### src/rtl/load_store_unit_pkg.sv
// load_store_unit_pkg
// Shared definitions for the load/store unit and its byte-lane helper:
//   - request size encodings (SZ_BYTE / SZ_HALF / SZ_WORD, 11 is illegal)
//   - FSM state encoding
//   - default data-memory depth in 32-bit words
//   - request_is_error(): classifies a request as misaligned, illegal-size
//     or out-of-range before any memory access is made
package load_store_unit_pkg;

    localparam int unsigned DEFAULT_MEM_WORDS = 128;

    typedef enum logic [1:0] {
        SZ_BYTE = 2'b00,
        SZ_HALF = 2'b01,
        SZ_WORD = 2'b10,
        SZ_BAD  = 2'b11
    } size_e;

    typedef enum logic [1:0] {
        IDLE  = 2'd0,
        READ  = 2'd1,
        WRITE = 2'd2,
        DONE  = 2'd3
    } state_e;

    // The word index is addr[31:2], so range checking widens it back to
    // 32 bits before comparing against the memory depth.
    function automatic logic request_is_error(input logic [1:0]  size,
                                              input logic [31:0] addr,
                                              input int unsigned mem_words);
        logic misaligned;
        logic out_of_range;
        misaligned   = ((size == SZ_HALF) && addr[0]) ||
                       ((size == SZ_WORD) && (addr[1:0] != 2'b00));
        out_of_range = ({2'b00, addr[31:2]} >= mem_words);
        return (size == SZ_BAD) || misaligned || out_of_range;
    endfunction

endpackage

### src/rtl/lsu_byte_lanes.sv
// lsu_byte_lanes
// Purely combinational little-endian lane logic for the load/store unit.
// Ports:
//   word       in  32  memory word (ReadData)
//   wdata      in  32  right-aligned store data
//   size       in   2  access size (size_e)
//   offset     in   2  byte offset addr[1:0]
//   zero_ext   in   1  1 = zero-extend loads, 0 = sign-extend
//   load_data  out 32  selected lane, extended to 32 bits
//   store_word out 32  word with the selected lane(s) replaced by wdata
module lsu_byte_lanes
    import load_store_unit_pkg::*;
(
    input  logic [31:0] word,
    input  logic [31:0] wdata,
    input  size_e       size,
    input  logic [1:0]  offset,
    input  logic        zero_ext,
    output logic [31:0] load_data,
    output logic [31:0] store_word
);

    // Lane k of a word lives at bits [8k+7:8k]; halfwords use offset[1] only
    // because offset[0] is guaranteed zero for accepted halfword requests.
    function automatic logic [31:0] extract_lane(input logic [31:0] w,
                                                 input size_e       sz,
                                                 input logic [1:0]  off,
                                                 input logic        zx);
        logic [7:0]  b;
        logic [15:0] h;
        logic [31:0] r;
        b = w[{off, 3'b000} +: 8];
        h = w[{off[1], 4'b0000} +: 16];
        case (sz)
            SZ_BYTE: r = {{24{~zx & b[7]}}, b};
            SZ_HALF: r = {{16{~zx & h[15]}}, h};
            SZ_WORD: r = w;
            default: r = '0;
        endcase
        return r;
    endfunction

    // Read-modify-write merge: only the addressed lane(s) change, all other
    // bits of the original word pass through untouched.
    function automatic logic [31:0] merge_lanes(input logic [31:0] w,
                                                input logic [31:0] wd,
                                                input size_e       sz,
                                                input logic [1:0]  off);
        logic [31:0] r;
        r = w;
        case (sz)
            SZ_BYTE: r[{off, 3'b000} +: 8]     = wd[7:0];
            SZ_HALF: r[{off[1], 4'b0000} +: 16] = wd[15:0];
            SZ_WORD: r = wd;
            default: r = w;
        endcase
        return r;
    endfunction

    assign load_data  = extract_lane(word, size, offset, zero_ext);
    assign store_word = merge_lanes(word, wdata, size, offset);

endmodule

### src/rtl/load_store_unit.sv
// load_store_unit
// Initiator side of a word-indexed data memory. Accepts byte/half/word
// loads and stores on a valid/ready handshake, performs sub-word stores as
// read-modify-write and rejects bad requests without touching memory.
// Ports:
//   Clock, Reset                 clock, async active-high reset
//   req_valid/req_ready          request handshake
//   req_write, req_size,         request kind, size, extension mode,
//   req_unsigned, req_addr,      byte address and right-aligned store data
//   req_wdata
//   resp_valid, resp_rdata,      one-cycle completion with load data / error
//   resp_err
//   Resultado, DadosEscrita,     memory word index, write word and strobes
//   MemRead, MemWrite
//   ReadData                     memory read word (valid at the posedge after
//                                the MemRead negedge)
module load_store_unit
    import load_store_unit_pkg::*;
#(
    parameter int unsigned MEM_WORDS = DEFAULT_MEM_WORDS
)
(
    input  logic        Clock,
    input  logic        Reset,
    input  logic        req_valid,
    output logic        req_ready,
    input  logic        req_write,
    input  logic [1:0]  req_size,
    input  logic        req_unsigned,
    input  logic [31:0] req_addr,
    input  logic [31:0] req_wdata,
    output logic        resp_valid,
    output logic [31:0] resp_rdata,
    output logic        resp_err,
    output logic [31:0] Resultado,
    output logic [31:0] DadosEscrita,
    output logic        MemRead,
    output logic        MemWrite,
    input  logic [31:0] ReadData
);

    state_e      state;
    logic        cap_write;
    size_e       cap_size;
    logic        cap_zero_ext;
    logic [1:0]  cap_offset;
    logic [31:0] cap_wdata;
    logic [31:0] load_data;
    logic [31:0] store_word;

    // Lane logic always works from the captured request so the datapath
    // inputs can change freely once a request has been accepted.
    lsu_byte_lanes u_lanes (
        .word       (ReadData),
        .wdata      (cap_wdata),
        .size       (cap_size),
        .offset     (cap_offset),
        .zero_ext   (cap_zero_ext),
        .load_data  (load_data),
        .store_word (store_word)
    );

    // Strobes decode straight from the state register, so an asynchronous
    // reset drops them immediately and a WRITE cut short never reaches memory.
    assign req_ready = (state == IDLE) && !Reset;
    assign MemRead   = (state == READ);
    assign MemWrite  = (state == WRITE);

    always_ff @(posedge Clock or posedge Reset) begin
        if (Reset) begin
            state        <= IDLE;
            cap_write    <= 1'b0;
            cap_size     <= SZ_BYTE;
            cap_zero_ext <= 1'b0;
            cap_offset   <= 2'b00;
            cap_wdata    <= '0;
            Resultado    <= '0;
            DadosEscrita <= '0;
            resp_valid   <= 1'b0;
            resp_err     <= 1'b0;
            resp_rdata   <= '0;
        end else begin
            case (state)
                IDLE: begin
                    resp_valid <= 1'b0;
                    resp_err   <= 1'b0;
                    resp_rdata <= '0;
                    if (req_valid) begin
                        cap_write    <= req_write;
                        cap_size     <= size_e'(req_size);
                        cap_zero_ext <= req_unsigned;
                        cap_offset   <= req_addr[1:0];
                        cap_wdata    <= req_wdata;
                        if (request_is_error(req_size, req_addr, MEM_WORDS)) begin
                            // Rejected requests complete at once with no strobe.
                            state      <= DONE;
                            resp_valid <= 1'b1;
                            resp_err   <= 1'b1;
                        end else begin
                            Resultado <= {2'b00, req_addr[31:2]};
                            if (req_write && (req_size == SZ_WORD)) begin
                                DadosEscrita <= req_wdata;
                                state        <= WRITE;
                            end else begin
                                state <= READ;
                            end
                        end
                    end
                end
                READ: begin
                    if (cap_write) begin
                        DadosEscrita <= store_word;
                        state        <= WRITE;
                    end else begin
                        resp_rdata <= load_data;
                        resp_valid <= 1'b1;
                        state      <= DONE;
                    end
                end
                WRITE: begin
                    resp_valid <= 1'b1;
                    state      <= DONE;
                end
                DONE: begin
                    resp_valid <= 1'b0;
                    resp_err   <= 1'b0;
                    resp_rdata <= '0;
                    state      <= IDLE;
                end
                default: state <= IDLE;
            endcase
        end
    end

endmodule

### config.mk
export PLATFORM = asap7
export DESIGN_NAME = load_store_unit
export DESIGN_NICKNAME = d
export VERILOG_FILES = /design/src/rtl/load_store_unit_pkg.sv /design/src/rtl/lsu_byte_lanes.sv /design/src/rtl/load_store_unit.sv
export SDC_FILE = /design/constraint.sdc
export NUM_CORES = 1
export LEC_CHECK = 0
export BUFFER_PORTS_ARGS = -buffer_cell BUFx3_ASAP7_75t_R
export CAP_MARGIN = 0
export CORE_ASPECT_RATIO = 0.75
export CORE_MARGIN = 1
export CORE_UTILIZATION = 50
export CORNER = BC
export DETAILED_ROUTE_END_ITERATION = 12
export GPL_TIMING_DRIVEN = 0
export HOLD_SLACK_MARGIN = 15.0
export PLACE_DENSITY = 0.76
export SLEW_MARGIN = 5
export SYNTH_ARGS = -nofsm -noshare
export SYNTH_HDL_FRONTEND = slang
export SYNTH_SLANG_ARGS = --single-unit
export TNS_END_PERCENT = 5
### constraint.sdc
# times in ps, capacitances in fF
create_clock -name Clock -period 540 [get_ports Clock]
set_input_delay 81 -clock Clock [delete_from_list [all_inputs] [get_ports Clock]]
set_output_delay 81 -clock Clock [all_outputs]
set_load 0.5 [all_outputs]
Yosys cells after proc, flatten, opt, wreduce, memory -nomap -nowiden. Index checks and enable logic that the tools add are counted.

Bits in writable memories: 0. Latch bits: 0. Output and inout bits: 101. Memories: 0. ROM bits: 0. Input bits: 103. Flip-flop bits (word level): 136.

Muxes and demuxes: 21. Bitwise operators: 4. Div/mod/pow operators: 0. Shift-type cells: 6. $mul: 0. Reduce and logical (&&, ||, !) cells: 19. Eq/ne operators: 13. Add/subtract/negate cells: 2. Order comparisons: 1.

Operator list (count): $pmux 32 s3 (2); $mux 32 (5); $pmux 32 s2 (2); $bwmux 32 (2); $shift 16x7->32 const A (1); $shift 8x7->32 const A (1); $shiftx 16x7->32 (1); $shiftx 32x6->16 (1); $shiftx 32x6->8 (1); $shiftx 8x7->32 (1); $ge 30x8->1 const B (1); $neg 5->7 (2); $eq 2x2->1 const B (5); $pmux 2 s4 (1); $reduce_bool 2->1 (4); $eq 2x1->1 const B (3); $mux 2 (3); $ne 2x2->1 const B (3); $reduce_and 5->1 (1); $logic_and 1x1->1 (4); $logic_not 2->1 (2); $mux 1 (4); $ne 2x1->1 const B (2); $pmux 1 s4 (1); other kinds (8) (13).

Depth between registers and ports, before layout.
Word-level depth: 8. Depth in mapped cells: 9. Mapped depth without buffers: 7.

Modules after synthesis. From an unflattened synthesis, not the netlist that was laid out.

Cell total of the unflattened synthesis: 801. Area, all modules: 114.351 um2.

Modules (own cells, without submodules): load_store_unit (sequential area each 51.555 um2, area each 95.543 um2, cells an instance 637, instances 1); lsu_byte_lanes (sequential area each 0.000 um2, area each 18.808 um2, cells an instance 164, instances 1).

Least setup slack after synthesis. No wires, ideal clock.

Path kind: input-to-output. From: input Reset. To: output req_ready. Buffers on the path: 0. Arrival: 413.7 ps. Stages on the path: 2. Path slack: 45.3 ps. Cell sequence: INVx1 > AND2x2.

Cells in the longest elaborated chain, start to end: 2.

Ends and longest elaborated chain: start, declared (RTL line load_store_unit.sv:24) `input logic Reset,`; $logic_not 1->1 (no line); $logic_and 1x1->1 (RTL line load_store_unit.sv:65) `assign req_ready = (state == IDLE) && !Reset;`; end, declared (RTL line load_store_unit.sv:26) `output logic req_ready,`.

Every way passes these cells.

Final worst setup path.
From: register state[0]. To: output MemRead.

Cells in the longest elaborated chain, start to end: 1.

Ends and longest elaborated chain: start, declared (RTL line load_store_unit.sv:42) `state_e state;`; start signal, assigned (RTL line load_store_unit.sv:71) `state <= IDLE;`; start signal, assigned (RTL line load_store_unit.sv:96) `state <= DONE;`; start signal, assigned (RTL line load_store_unit.sv:103) `state <= WRITE;`; $eq 2x1->1 (RTL line load_store_unit.sv:66) `assign MemRead = (state == READ);`; end, declared (RTL line load_store_unit.sv:37) `output logic MemRead,`.

Every way passes these cells.

==> impl_metrics.ini <==
[setup_path]
r2r_slack_ps = 286
required_ps = 459
reg2reg_to = DadosEscrita[11]$_DFFE_PP0P_
timing.rr.start = cap_size[1]$_DFFE_PP0P_
cp-start-kind = register
slowest_delay_ps = 39
criticalPathCategory = reg -> out
crit_chain = BUFx2 > INVx2 > NAND2x2 > INVx1 > BUFx2 > BUFx2 > BUFx3 > BUFx3
path_buf_inv = 7
worst_r2r_path_depth = 8
crit_top_cell = BUFx2
crit_path_end_kind = output pin
cp_slowest_cell = DFFASRHQNx1
cp.arrival_ps = 288
crit_fanout = 10
critPathTopFamily = buffers and inverters

[clocking]
cts_tree = built
ctsLongestPathBuffers = 2
cts_resized = 0
htreeDepth = 4
clk_latency_ps = 62
hold_buffers = 0
cts_setup_buffers = 0
cts.sinks = 136
cts_buffers = 17
ctsRootBufferMaster = BUFx4
clk_pin_slew_worst_paths_ps = 12

[sta]
skew_ps = 3.68
period_minus_slack_ps = 369
setup_violations = 0
tightest_slew_ps = 122
hold_viol = 0
timing.fmax_mhz = 2710
slew_violations = 0
post-route-period-util = 0.683
relSlewSlack = 0.620
rsz0062_at_grt = no

[synth]
syn_area_per_cell_sq_um = 0.139
synth_top_area_frac = 0.473
synthTopCellsByArea = DFFASRHQNx1, OA21x2, AO21x1
syn_inst = 781
synth-seq-cells = 136
synth-main-ff-cell = DFFASRHQNx1
synthTopCellsByCount = DFFASRHQNx1, INVx1, OA21x2, AO21x1, NAND2x1
ys_async_sr_fraction = 1.00
ys_seq_area_frac = 0.473
synth_top_area_cell = DFFASRHQNx1
yosysMostFrequentCell = DFFASRHQNx1
syn-cell-area_sq_um = 109
synth_warnings = 1
synth_cell_types = 35

[power_and_ir_drop]
leakage_nw = 73.6
vdd_drop_max_mv = 4.02
power.density_nw_per_um2 = 14900
combinationalPowerShare = 0.534
power.share.clock = 0.188
switching_share = 0.391
switchingPower_w = 0.000820
p_seq_frac = 0.278
intPower_w = 0.00128

[detailed_routing]
wl_m4_um = 558
wl_mm = 2.97
top_layer = M6
wire_per_inst_um = 2.38
wl_m3_mm = 1.24
wl_m2_mm = 1.03
drc = 0
drt-initial-drc-count = 329
num_vias = 9132
ant_nets = 0
drt_pass1_iterations = 4
routed_via_density = 7.33

[placed_design]
gp_congestion = 0.598
dp_hpwl_mm = 2.34
io_buffers = 201
placedCellCount = 1214

[final_layout]
drive_gt1_frac = 0.405
final_nets = 1242
layoutNonFillerInstCount = 1246
syn2layout_area_growth_pct = 29.6
fillCellCount = 1208
register_area_sq_um = 51.6
final_util = 0.654
n_antenna_cell = 0
multi_input_comb_area_sq_um = 46.6

[die]
io_pins = 204
core_area_sq_um = 216
die_h_um = 14.8
die_area_sq_um = 281
chipWidth_um = 19.0
num_rows = 47
initial_core_util = 0.504

[global_routing]
grt_usage = 0.129
grt_max_degree = 55
grt_pass1_wl_mm = 4.43
grt_pass1_vias = 8255
grt_overflow = 0

[hold_path]
min_path_type = in -> async

[job]
maxCapViolCount = 0

[run_status]
outcome = finished clean
==> cells by family after synthesis <==
logic type	Yosys count	synth area share
AO/OA/AOI/OAI	289	0.295
buffers and inverters	193	0.0977
flip-flops	136	0.473
other	2	0.000803
AND/OR/NAND/NOR	161	0.133
==> worst register-to-register path, stage delays in order, from the launching register on <==
cell         delay, ps
DFFASRHQNx1         39
BUFx3               22
INVx3               14
NAND2x1             34
OA21x2              23
BUFx3               23
AND3x1              40
AO222x2             29
OA21x2              15
==> flip-flops by register name, summed over array words and instances (netlist names) <==
signal,flops
DadosEscrita,32
cap_wdata,32
resp_rdata,32
Resultado,30
cap_offset,2
cap_size,2
state,2
cap_write,1
cap_zero_ext,1
resp_err,1
resp_valid,1
==> layer usage <==
metal,vias up,GRT usage
M2,4814,0.317
M3,903,0.223
M4,125,0.0597
M5,2,0.0421
M6,0,0
M7,-,0
M1,3288,-
==> power groups by stage <==
stage,sequential [W],combinational [W],clock [W]
after floorplan,0.000577,0.000866,0
after global placement,0.000591,0.00110,0
after detailed placement,0.000589,0.00111,0
after CTS,0.000582,0.00111,0.000397
after global routing,0.000589,0.00117,0.000409
final,0.000583,0.00112,0.000395
==> worst max path at each step <==
| stage | end | slack [ps] | cells past startpoint | startpoint |
|---|---|---|---|---|
| 2_1_floorplan | req_ready | 45 | 2 | Reset |
| 3_3_place_gp | req_ready | -65 | 4 | Reset |
| 3_5_place_dp | MemRead | 240 | 8 | state[0]$_DFFE_PP0P_ |
| 4_1_cts | MemRead | 172 | 8 | state[0]$_DFFE_PP0P_ |
| 5_1_grt | MemRead | 158 | 8 | state[0]$_DFFE_PP0P_ |
| 6_report | MemRead | 171 | 8 | state[0]$_DFFE_PP0P_ |
==> area by class of cell <==
| class | instances | share of cell area |
|---|---|---|
| buffer | 61 | 0.0342 |
| clock buffer | 21 | 0.0289 |
| clock inverter | 11 | 0.00878 |
| inverter | 132 | 0.0414 |
| multi-input combinational | 450 | 0.330 |
| sequential | 136 | 0.365 |
| tap | 94 | 0.0194 |
| tie | 138 | 0.0428 |
| timing repair buffer | 203 | 0.129 |
==> cell usage in the layout, fill, tap and decap left out, types with 2 or more instances in the layout <==
master / Yosys / routed
OR4x1: 5 / 5
DFFASRHQNx1: 136 / 136
BUFx12: 0 / 2
OAI22x1: 11 / 11
AND3x1: 19 / 19
AND4x1: 10 / 10
BUFx3: 5 / 206
OA211x2: 9 / 9
BUFx10: 0 / 16
AND2x2: 37 / 37
BUFx16f: 0 / 2
BUFx2: 53 / 54
AO221x1: 25 / 25
AO21x1: 80 / 80
OR3x1: 22 / 22
OA222x2: 8 / 8
AO222x2: 8 / 8
TIELOx1: 1 / 2
INVx3: 1 / 5
OAI21x1: 14 / 14
TIEHIx1: 1 / 136
OA21x2: 99 / 99
INVx5: 0 / 6
AO32x1: 32 / 32
INVx1: 130 / 129
NAND2x1: 55 / 55
NOR2x1: 5 / 5
OR2x2: 4 / 4
==> metrics by stage <==
stage	cell area (sq um)	TNS (ps)	setup slack [ps]	total power, W	hold WS (ps)
4_1_cts	141	0	172	0.00209	29.0
3_3_place_gp	135	-64.6	-64.6	0.00169	37.8
2_1_floorplan	115	0	45.3	0.00144	36.9
3_5_place_dp	136	0	240	0.00170	38.2
5_1_grt	141	0	158	0.00216	25.9
6_report	141	0	171	0.00210	28.5
(Power assumes the default switching activity.)
